--- src/rtl/pipeline_pkg.sv ---
// Shared pipeline types for the memory-port arbiter.
// Holds the arbiter state encoding and the datapath width.
package pipeline_pkg;

  localparam int WORD_W = 32;

  typedef enum logic [1:0] {
    IDLE  = 2'd0,
    FETCH = 2'd1,
    DATA  = 2'd2
  } arb_state_t;

endpackage

--- src/rtl/wait_watchdog.sv ---
// Counts wait cycles on the shared memory port.
// Flags one cycle as the count reaches TIMEOUT, then saturates.
module wait_watchdog #(
  parameter int TIMEOUT = 255
) (
  input  logic clk,
  input  logic reset,
  input  logic busy,
  input  logic clear,
  output logic expired
);

  localparam int CW = $clog2(TIMEOUT + 1);
  localparam logic [CW-1:0] SAT = CW'(TIMEOUT);

  logic [CW-1:0] cnt_q, cnt_d;

  always_comb begin
    cnt_d = cnt_q;
    if (clear)
      cnt_d = '0;
    else if (busy && cnt_q != SAT)
      cnt_d = cnt_q + 1'b1;
  end

  always_ff @(posedge clk) begin
    if (reset)
      cnt_q <= '0;
    else
      cnt_q <= cnt_d;
  end

  // Fires on the wait cycle whose edge makes the count saturate.
  assign expired = busy && !clear && (cnt_q == SAT - 1'b1);

endmodule

--- src/rtl/mem_port_arbiter.sv ---
// Shares one memory port between IF and MEM; MEM always wins.
// Drives PC/IF-ID write enables and the downstream pipeline hold.
module mem_port_arbiter
  import pipeline_pkg::*;
#(
  parameter int TIMEOUT = 255
) (
  input  logic              clk,
  input  logic              reset,
  input  logic              if_req,
  input  logic [WORD_W-1:0] if_addr,
  input  logic              mem_read,
  input  logic              mem_write,
  input  logic [WORD_W-1:0] mem_addr,
  input  logic [WORD_W-1:0] mem_wdata,
  input  logic              hazard_stall,
  output logic              port_req,
  output logic              port_we,
  output logic [WORD_W-1:0] port_addr,
  output logic [WORD_W-1:0] port_wdata,
  input  logic              port_ready,
  input  logic [WORD_W-1:0] port_rdata,
  output logic [WORD_W-1:0] if_instr,
  output logic              if_valid,
  output logic [WORD_W-1:0] mem_rdata,
  output logic              mem_done,
  output logic              PCWrite,
  output logic              IF_ID_Write,
  output logic              pipe_hold,
  output logic              bus_err
);

  arb_state_t        state_q, state_d;
  logic              we_q, we_d;
  logic [WORD_W-1:0] addr_q, addr_d;
  logic [WORD_W-1:0] wdata_q, wdata_d;
  logic [WORD_W-1:0] instr_q, instr_d;
  logic [WORD_W-1:0] rdata_q, rdata_d;
  logic              if_valid_q, if_valid_d;
  logic              mem_done_q, mem_done_d;
  logic              served_q, served_d;
  logic              bus_err_q;
  logic              advance;
  logic              expired;

  always_comb begin
    state_d    = state_q;
    we_d       = we_q;
    addr_d     = addr_q;
    wdata_d    = wdata_q;
    instr_d    = instr_q;
    rdata_d    = rdata_q;
    if_valid_d = 1'b0;
    mem_done_d = 1'b0;
    served_d   = served_q;
    unique case (state_q)
      IDLE: begin
        if ((mem_read || mem_write) && !served_q) begin
          state_d = DATA;
          addr_d  = mem_addr;
          we_d    = mem_write;
          wdata_d = mem_wdata;
        end else if (if_req) begin
          state_d = FETCH;
          addr_d  = if_addr;
          we_d    = 1'b0;
          wdata_d = '0;
        end
      end
      DATA: begin
        if (port_ready) begin
          if (!we_q)
            rdata_d = port_rdata;
          mem_done_d = 1'b1;
          served_d   = 1'b1;
          if (if_req) begin
            state_d = FETCH;
            addr_d  = if_addr;
            we_d    = 1'b0;
            wdata_d = '0;
          end else begin
            state_d = IDLE;
          end
        end
      end
      FETCH: begin
        if (port_ready) begin
          instr_d    = port_rdata;
          if_valid_d = 1'b1;
          // Pipeline advances here, so the MEM op in flight is retired.
          served_d   = 1'b0;
          state_d    = IDLE;
        end
      end
      default: state_d = IDLE;
    endcase
  end

  always_ff @(posedge clk) begin
    if (reset) begin
      state_q    <= IDLE;
      we_q       <= 1'b0;
      addr_q     <= '0;
      wdata_q    <= '0;
      instr_q    <= '0;
      rdata_q    <= '0;
      if_valid_q <= 1'b0;
      mem_done_q <= 1'b0;
      served_q   <= 1'b0;
      bus_err_q  <= 1'b0;
    end else begin
      state_q    <= state_d;
      we_q       <= we_d;
      addr_q     <= addr_d;
      wdata_q    <= wdata_d;
      instr_q    <= instr_d;
      rdata_q    <= rdata_d;
      if_valid_q <= if_valid_d;
      mem_done_q <= mem_done_d;
      served_q   <= served_d;
      bus_err_q  <= bus_err_q | expired;
    end
  end

  wait_watchdog #(
    .TIMEOUT(TIMEOUT)
  ) u_wdog (
    .clk    (clk),
    .reset  (reset),
    .busy   ((state_q != IDLE) && !port_ready),
    .clear  (state_d != state_q),
    .expired(expired)
  );

  assign advance     = (state_q == FETCH) && port_ready;
  assign PCWrite     = advance && !hazard_stall;
  assign IF_ID_Write = advance && !hazard_stall;
  assign pipe_hold   = !advance;

  assign port_req   = (state_q != IDLE);
  assign port_we    = we_q;
  assign port_addr  = addr_q;
  assign port_wdata = wdata_q;
  assign if_instr   = instr_q;
  assign if_valid   = if_valid_q;
  assign mem_rdata  = rdata_q;
  assign mem_done   = mem_done_q;
  assign bus_err    = bus_err_q;

endmodule
--- config.mk ---
export PLATFORM = asap7
export DESIGN_NAME = mem_port_arbiter
export DESIGN_NICKNAME = d
export VERILOG_FILES = /design/src/rtl/pipeline_pkg.sv /design/src/rtl/wait_watchdog.sv /design/src/rtl/mem_port_arbiter.sv
export SDC_FILE = /design/constraint.sdc
export NUM_CORES = 1
export LEC_CHECK = 0
export ABC_AREA = 1
export BUFFER_PORTS_ARGS = -buffer_cell BUFx3_ASAP7_75t_R
export CORE_ASPECT_RATIO = 0.75
export CORE_MARGIN = 1.2
export CORE_UTILIZATION = 45
export CORNER = TC
export CTS_BUF_LIST = BUFx8_ASAP7_75t_R
export DETAILED_ROUTE_END_ITERATION = 16
export GPL_ROUTABILITY_DRIVEN = 0
export PLACE_DENSITY = 0.8
export SLEW_MARGIN = 10
export SYNTH_ARGS = -nofsm -noshare
export SYNTH_HDL_FRONTEND = slang
export SYNTH_SLANG_ARGS = --single-unit
--- constraint.sdc ---
# times in ps, capacitances in fF
create_clock -name clk -period 441 [get_ports clk]
set_input_delay 44.1 -clock clk [delete_from_list [all_inputs] [get_ports clk]]
set_output_delay 44.1 -clock clk [all_outputs]
set_load 1 [all_outputs]
==> flow_summary_export.csv, run 1 <==
group,metric,value,unit
sta,clock_skew,4.19,ps
pwr,peakVddDrop,0.00267,V
routing,m3RoutedLength,990,microns
floorplanning,placeableCoreArea,210,sq um
worst_setup_path,crit_family,"buffers and inverters",
sta,worst_slew_pin_slew,237,ps
run,count_of_max_cap_constraint_violations,0,
clock_network,clkSinkCount,143,
final_layout,syn_to_final_growth,30.7,%
synthesis,synth_seq_area_share,42.8,%
floorplanning,die_width,19.4,microns
sta,slew_headroom,25.8,%
final_layout,final_nets,1191,
worst_setup_path,critPathMaxFanout,17,
worst_setup_path,worst-endpoint-arrival,355,ps
sta,totalNegativeSetupSlack,0,ps
clock_network,clock_path_buffers,2,
routing,route.antenna.remaining_nets,0,
synthesis,netlist_instances,771,
worst_setup_path,worst_setup_path_start_kind,"flop",
clock_network,cts_hold_buf,26,
final_layout,mostFrequentLayoutCells,"BUFx3, DFFHQNx1, INVx1",
worst_setup_path,cpPeakStageDelay,90,ps
sta,timing_max_transition_violations_final,0,
worst_setup_path,crit_slowest_cell,"DFFHQNx1",
sta,hold_viol,0,
routing,finalWirelength,2310,microns
floorplanning,dieArea,294,sq um
floorplanning,placement_rows,46,
synthesis,netlist_area,97.4,sq um
worst_setup_path,worstSetupPathType,"flop to primary output",
grt,track_usage,9.44,%
sta,final.period_utilization,90.4,%
sta,holdWs,2.53,ps
synthesis,avgSynthCellArea,0.126,sq um
clock_network,clk-insertion-delay-late,63,ps
clock_network,ctsRootBufferMaster,"BUFx8",
routing,wl_m4,252,microns
synthesis,synth_nets,906,
pwr,power_density,8670,mW/mm^2
routing,post_drt_wl_per_cell,1.99,microns
routing,drt-vias-per-instance,6.53,
place,port_buffers,270,
worst_hold_path,timing.hold.worst.class,"input port to flop",
sta,unrepaired_setup_endpoints_after_global_routing,"no",
clock_network,cts_tree,"built",
synthesis,synth_seq_cells,143,
place,dp_cells,1089,
final_layout,fraction_of_final_layout_cells_sized_beyond_drive_strength_1,45.0,%
routing,vias,7576,
clock_network,cts.reportedPaths.clkPinSlew,16,ps
clock_network,cts_post_setup_buffers_inserted,0,
final_layout,fin_area,127,sq um
place,postPlaceCellArea,120,sq um
clock_network,htree_num_levels,4,
worst_setup_path,crit_buf_inv,3,
routing,m2_length,887,microns
place,detailedPlacementHpwl,1680,microns
worst_setup_path,crit_top_cell,"NOR2x1",
grt,grt_max_degree,70,
clock_network,cts_repair_resize_count,0,
floorplanning,pin_count,271,
synthesis,synth-warning-count,1,
final_layout,insertedDiodeCount,0,
floorplanning,initial_cell_density_of_the_core,46.4,%
worst_setup_path,crit_path_end_kind,"primary output",
routing,drc,0,
floorplanning,die_y,15.1,microns
sta,setup_violating_endpoint_count_in_the_final_report,0,
worst_setup_path,cp_cell_sequence,"INVx4, NAND2x1, NOR2x1, INVx1, NOR2x1, BUFx3",
grt,first_global_vias,7159,
synthesis,synth_cell_type_count,29,
clock_network,cts-buffers-inserted,17,
grt,grt_first_pass_wirelength,3610,microns
status,outcome,"complete, no violations",
sta,fmaxAchievable,2.51,GHz
routing,detail_route.first_pass.iterations,3,
pwr,power.leakage,0.123,uW
final_layout,layout.cells.most_common,"BUFx3",
routing,detailedRoute.firstIterationViolations,130,
grt,overflow,0,
worst_setup_path,cp.required,397,ps
final_layout,instances_no_fill,1160,
sta,period_needed,399,ps
==> power breakdown <==
| group | switching [uW] | leakage (uW) | internal (uW) |
|---|---|---|---|
| sequential | 20.2 | 0.0319 | 447 |
| combinational | 170 | 0.0851 | 162 |
| clock | 153 | 0.00557 | 152 |
| total | 343 | 0.123 | 761 |
==> metrics by stage <==
stage	total power, uW	setup WS [ps]	util, %
global route	1140	21.6	60.7
floorplan	712	156	-
global placement	804	106	57.1
detailed placement	807	101	57.1
finish	1100	42.3	60.7
CTS	1110	36.8	60.2
==> cells in the mapped netlist <==
cell type | instances | area share (%)
OAI21x1 | 7 | 0.84
NAND3x2 | 1 | 0.30
INVx4 | 1 | 0.090
NAND3x1 | 2 | 0.33
OAI22x1 | 1 | 0.15
AND3x1 | 2 | 0.18
AOI21x1 | 32 | 3.8
BUFx12f | 4 | 1.1
INVx3 | 1 | 0.075
OA211x2 | 32 | 3.8
OA21x2 | 68 | 7.1
AOI22x1 | 33 | 4.9
BUFx6f | 1 | 0.15
DFFHQNx1 | 143 | 43
NOR2x2 | 16 | 2.4
BUFx2 | 43 | 3.2
XOR2x2 | 2 | 0.33
XNOR2x2 | 2 | 0.33
INVx1 | 142 | 6.4
NOR3x1 | 3 | 0.49
NOR2x1 | 74 | 6.6
OR4x1 | 1 | 0.10
BUFx3 | 9 | 0.81
INVx2 | 2 | 0.12
OR3x1 | 36 | 3.2
AO21x1 | 66 | 5.9
NAND2x1 | 45 | 4.0
AND2x2 | 1 | 0.090
AND2x4 | 1 | 0.15
==> area by class of cell <==
cell class | instances | area [sq um]
inverters | 146 | 6.50
clock inverters | 13 | 1.31
well taps | 92 | 2.68
fillers | 1040 | 82.6
repair buffers | 323 | 27.9
clock buffers | 18 | 3.15
flip-flops and latches | 143 | 41.7
multi-input cells | 425 | 44.1
==> logic make-up (layout without fill, tap and decap cells) <==
group           after synthesis  in the layout  synth area share, %
flops                       143            143                 42.8
xor+xnor                      4              4                0.659
compound gates              239            239                 26.6
simple gates                182            182                 18.0
buf+inv                     203            500                 11.9
==> routing by layer <==
layer	global-route usage, %	part of all wire, %
M5	4.62	7.8
M7	0	0
M2	21.5	38
M4	3.82	11
M6	0	0
M3	16.6	43
==> worst min-delay path: cells and delay by family <==
kind                   cells  cell delay, ps
buffers and inverters      1              14
AND/OR/NAND/NOR            1               8
AO/OA/AOI/OAI              1              11
==> sequential cells by signal, indices dropped and copies added, names as in the netlist <==
register,flops
if_instr,32
mem_rdata,32
port_addr,32
port_wdata,32
u_wdog.cnt_q,8
state_q,2
bus_err,1
if_valid,1
mem_done,1
port_we,1
served_q,1
==> final timing paths <==
kind                  start  cells after the start  slack, ps        endpoint
min            mem_wdata[4]                      3          3   port_wdata[4]
min reg2reg  port_wdata[22]                      3         64  port_wdata[22]
max reg2reg      state_q[1]                      6         81    mem_rdata[1]
max              state_q[0]                      6         42     IF_ID_Write
No activity file was read; power rests on OpenSTA's default activity.
==> run 2, diff against run 1 <==
Settings changed: CORE_UTILIZATION 45 to 55, CTS_BUF_LIST BUFx8_ASAP7_75t_R to BUFx8_ASAP7_75t_R BUFx16f_ASAP7_75t_R, PLACE_DENSITY 0.8 to 0.93.
==> run 2 against run 1 <==
Clock skew up 2.6 ps. Cell count increased by 1.6%. Final area increased by 4.3%. Critical path depth is the same. Setup slack got worse by 17 ps. Clock power grew 80%. Routed wire length up 6.6%. Die area fell by 16%. Count of clock-buffer cells in the layout rose by 5. Highest routed layer unchanged.
==> flow_summary_export.csv, run 2 (synthesis gave the netlist of run 1 again) <==
group,metric,value,unit
final_layout,fraction_of_final_layout_cells_sized_beyond_drive_strength_1,46.3,%
sta,hold_viol,0,
routing,drt-vias-per-instance,6.82,
place,port_buffers,270,
place,detailedPlacementHpwl,1720,microns
clock_network,cts_tree,"built",
floorplanning,placeableCoreArea,173,sq um
final_layout,instances_no_fill,1178,
place,dp_cells,1080,
pwr,power.leakage,0.131,uW
floorplanning,die_y,13.9,microns
routing,post_drt_wl_per_cell,2.09,microns
floorplanning,dieArea,247,sq um
routing,detail_route.first_pass.iterations,4,
sta,unrepaired_setup_endpoints_after_global_routing,"no",
pwr,peakVddDrop,0.00649,V
clock_network,ctsRootBufferMaster,"BUFx8",
clock_network,cts_repair_resize_count,0,
sta,period_needed,416,ps
grt,track_usage,11.9,%
sta,final.period_utilization,94.3,%
clock_network,cts-buffers-inserted,17,
sta,slew_headroom,17.1,%
final_layout,fin_area,133,sq um
pwr,power_density,10200,mW/mm^2
clock_network,htree_num_levels,4,
grt,first_global_vias,7589,
clock_network,cts_hold_buf,66,
worst_setup_path,worst_setup_path_start_kind,"flop",
floorplanning,initial_cell_density_of_the_core,56.2,%
sta,worst_slew_pin_slew,265,ps
sta,clock_skew,6.75,ps
routing,vias,8035,
routing,detailedRoute.firstIterationViolations,161,
routing,route.antenna.remaining_nets,0,
final_layout,mostFrequentLayoutCells,"BUFx3, INVx1, DFFHQNx1",
final_layout,syn_to_final_growth,36.3,%
final_layout,insertedDiodeCount,0,
clock_network,clk-insertion-delay-late,78,ps
final_layout,layout.cells.most_common,"BUFx3",
worst_setup_path,worst-endpoint-arrival,372,ps
worst_setup_path,worstSetupPathType,"flop to primary output",
place,postPlaceCellArea,120,sq um
status,outcome,"complete, no violations",
floorplanning,placement_rows,42,
grt,overflow,0,
routing,drc,0,
final_layout,final_nets,1216,
clock_network,clkSinkCount,143,
sta,fmaxAchievable,2.41,GHz
run,count_of_max_cap_constraint_violations,0,
worst_setup_path,cp.required,397,ps
pwr,finalPower,1360,uW
grt,grt_max_degree,70,
grt,grt_first_pass_wirelength,3820,microns
clock_network,cts_post_setup_buffers_inserted,0,
sta,timing_max_transition_violations_final,0,
clock_network,clock_path_buffers,2,
clock_network,cts.reportedPaths.clkPinSlew,13,ps
sta,setup_violating_endpoint_count_in_the_final_report,0,
floorplanning,pin_count,271,
floorplanning,die_width,17.8,microns
routing,finalWirelength,2460,microns
worst_hold_path,timing.hold.worst.class,"input port to flop",
final_layout,fillerInstances,783,
worst_setup_path,critPathMaxFanout,18,
sta,totalNegativeSetupSlack,0,ps
worst_setup_path,crit_path_end_kind,"primary output",
[run 2: cell types whose count changed in the layout (fill, tap and decap cells not counted), moves of 3 or more]
cell / before / now
BUFx16f: 0 / 22
INVx2: 6 / 3
BUFx8: 18 / 1
BUFx6f: 0 / 4
INVx4: 4 / 1
BUFx3: 281 / 278
BUFx2: 40 / 66
[run 2: path summary, 6_finish.rpt]
| check | from | endpoint | slack, ps | depth (start not counted) |
|---|---|---|---|---|
| worst min register to register | port_wdata[31] | port_wdata[31] | 65 | 3 |
| worst max-delay path | state_q[0] | PCWrite | 25 | 6 |
| worst min-delay path | mem_wdata[13] | port_wdata[13] | 3 | 4 |
| worst max register to register | state_q[0] | port_wdata[18] | 97 | 9 |
[run 2: critical path, stage by stage, from the launching register on]
cell and delay [ps]:
DFFHQNx1 91, INVx4 25, NAND2x1 24, NOR2x1 19, INVx1 66, NOR2x1 33, BUFx3 27
[run 2: power breakdown]
group / internal [uW] / switching (uW) / leakage [uW]
sequential: 450 / 21.7 / 0.0319
combinational: 164 / 174 / 0.0867
clock: 360 / 191 / 0.0126
total: 973 / 386 / 0.131
[run 2: routing by layer]
| metal | global-route usage [%] | routed length (microns) | up-vias |
|---|---|---|---|
| M1 | - | - | 3091 |
| M2 | 24.8 | 827 | 4141 |
| M3 | 23.7 | 1180 | 597 |
| M4 | 4.04 | 260 | 206 |
| M5 | 5.78 | 195 | 0 |
| M6 | 0 | 0 | 0 |
| M7 | 0 | 0 | - |
[run 2: layout make-up]
| type | instances | area, sq um | share of cell area (%) |
|---|---|---|---|
| clock buffers | 23 | 7.23 | 5.45 |
| clock inverters | 9 | 1.11 | 0.834 |
| inverters | 146 | 6.50 | 4.90 |
| multi-input cells | 425 | 44.1 | 33.2 |
| flip-flops and latches | 143 | 41.7 | 31.4 |
| well taps | 84 | 2.45 | 1.84 |
| repair buffers | 348 | 29.7 | 22.4 |
[run 2: per-stage QoR]
| step | setup slack (ps) | hold slack [ps] | utilization (%) |
|---|---|---|---|
| finish | 25.3 | 3.12 | 76.6 |
| global route | 3.26 | 1.54 | 76.6 |
| CTS | 24.0 | 2.01 | 76.6 |
| detailed placement | 99.1 | 64.8 | 69.0 |
| global placement | 106 | 64.2 | 69.0 |
| floorplan | 156 | 50.5 | - |
==> run 3, diff against run 2 <==
Settings changed: CORE_ASPECT_RATIO 0.75 to 1.75, MAX_ROUTING_LAYER set to M5.
==> run 3 against run 2 <==
Critical path type unchanged. Global-route usage rose by 3.1 points. Final area is essentially flat. Critical path depth unchanged. Hold slack better by 1.3 ps. Setup slack gained 64 ps. Sequential cell count unchanged. Via count down 4.0%. Non-clock buffer count increased by 1. Cell count rose by 3.7%. Critical endpoint is now IF_ID_Write.
==> flow_summary_export.csv, run 3 (synthesis gave the netlist of run 1 again) <==
group,metric,value,unit
status,outcome,"complete, no violations",
floorplanning,die_width,12.5,microns
routing,route.antenna.remaining_nets,0,
final_layout,instances_no_fill,1222,
final_layout,final_nets,1217,
final_layout,syn_to_final_growth,36.2,%
sta,final.period_utilization,79.8,%
clock_network,cts_tree,"built",
clock_network,ctsRootBufferMaster,"BUFx8",
sta,fmaxAchievable,2.84,GHz
run,count_of_max_cap_constraint_violations,0,
final_layout,insertedDiodeCount,0,
worst_setup_path,crit_top_cell,"NOR2x1",
final_layout,mostFrequentLayoutCells,"BUFx3, INVx1, DFFHQNx1",
routing,detailedRoute.firstIterationViolations,83,
routing,post_drt_wl_per_cell,1.94,microns
routing,drt-vias-per-instance,6.31,
worst_setup_path,crit_slowest_cell,"DFFHQNx1",
worst_setup_path,critPathMaxFanout,7,
grt,track_usage,15.0,%
pwr,power_density,9640,mW/mm^2
grt,overflow,0,
final_layout,layout.cells.most_common,"BUFx3",
sta,hold_viol,0,
worst_setup_path,worst-endpoint-arrival,308,ps
floorplanning,die_y,20.0,microns
clock_network,htree_num_levels,4,
clock_network,clkSinkCount,143,
sta,period_needed,352,ps
worst_hold_path,timing.hold.worst.class,"input port to flop",
floorplanning,initial_cell_density_of_the_core,56.4,%
sta,timing_max_transition_violations_final,0,
sta,clock_skew,6.53,ps
place,dp_cells,1125,
sta,worst_slew_pin_slew,208,ps
clock_network,cts.reportedPaths.clkPinSlew,13,ps
routing,vias,7711,
pwr,power.leakage,0.129,uW
floorplanning,dieArea,249,sq um
sta,totalNegativeSetupSlack,0,ps
place,detailedPlacementHpwl,1710,microns
clock_network,cts-buffers-inserted,17,
grt,grt_max_degree,65,
floorplanning,placeableCoreArea,173,sq um
worst_setup_path,worstSetupPathType,"flop to primary output",
grt,grt_first_pass_wirelength,3720,microns
routing,drc,0,
grt,first_global_vias,7676,
clock_network,clk-insertion-delay-late,78,ps
floorplanning,placement_rows,64,
worst_setup_path,cpPeakStageDelay,89,ps
clock_network,clock_path_buffers,2,
final_layout,finish.utilization,76.9,%
clock_network,cts_repair_resize_count,0,
worst_setup_path,worst_setup_path_start_kind,"flop",
sta,slew_headroom,35.1,%
floorplanning,pin_count,271,
worst_setup_path,cp_cell_sequence,"INVx4, NAND2x1, NOR2x1, INVx1, NOR2x1, BUFx3",
place,port_buffers,270,
sta,setup_violating_endpoint_count_in_the_final_report,0,
worst_setup_path,cp.required,397,ps
pwr,peakVddDrop,0.00646,V
routing,detail_route.first_pass.iterations,3,
worst_setup_path,crit_path_end_kind,"primary output",
final_layout,fraction_of_final_layout_cells_sized_beyond_drive_strength_1,46.3,%
sta,unrepaired_setup_endpoints_after_global_routing,"no",
routing,finalWirelength,2370,microns
-- run 3: critical path: cells and delay by family (launching register included) --
family,cells,cell delay [ps]
and+or+nand+nor,3,63
buffers and inverters,3,75
DFF,1,89
-- run 3: layout make-up --
cell class	instances	area (sq um)
Multi-Input combinational cell	425	44.1
Fill cell	711	39.9
Clock inverter	11	0.729
Inverter	146	6.50
Clock buffer	20	6.12
Timing Repair Buffer	349	29.8
Sequential cell	143	41.7
Tap cell	128	3.73
-- run 3: what timing repair did --
action / in CTS / in global routing
endpoints found under the setup margin: 0 / 0
hold buffers: 66 / 0
endpoints found under the hold margin: 98 / 0
setup buffers: 0 / 0
-- run 3: power by group --
group          switching, uW  internal [uW]  leakage [uW]
logic                    171            163        0.0868
clock network            172            301        0.0104
registers               21.1            450        0.0319
total                    364            915         0.129
-- run 3: final timing paths --
| kind | from | depth (start not counted) | slack (ps) | endpoint |
|---|---|---|---|---|
| worst min register to register | port_wdata[2] | 3 | 65 | port_wdata[2] |
| worst max register to register | state_q[0] | 9 | 102 | port_wdata[17] |
| worst min-delay path | mem_wdata[8] | 4 | 4 | port_wdata[8] |
| worst max-delay path | state_q[0] | 6 | 89 | IF_ID_Write |
-- run 3: metal layers --
layer  track usage (%)  wire [microns]  share of wire (%)  vias up
M1                   -               -                  -     3092
M5                5.26             152                6.4        0
M3                24.8            1230                 52      513
M2                22.0             743                 31     3946
M6                   -               0                  0        0
M7                   -               0                  0        -
M4                4.00             248                 10      160
-- run 3: stage by stage --
step / area, sq um / setup WS, ps / total power, uW / hold WS, ps
global placement: 121 / 119 / 801 / 64.2
detailed placement: 121 / 115 / 804 / 64.7
CTS: 133 / 82.9 / 1280 / 2.80
floorplan: 97.4 / 156 / 712 / 50.5
finish: 133 / 89.3 / 1280 / 4.40
global route: 133 / 73.1 / 1310 / 2.25
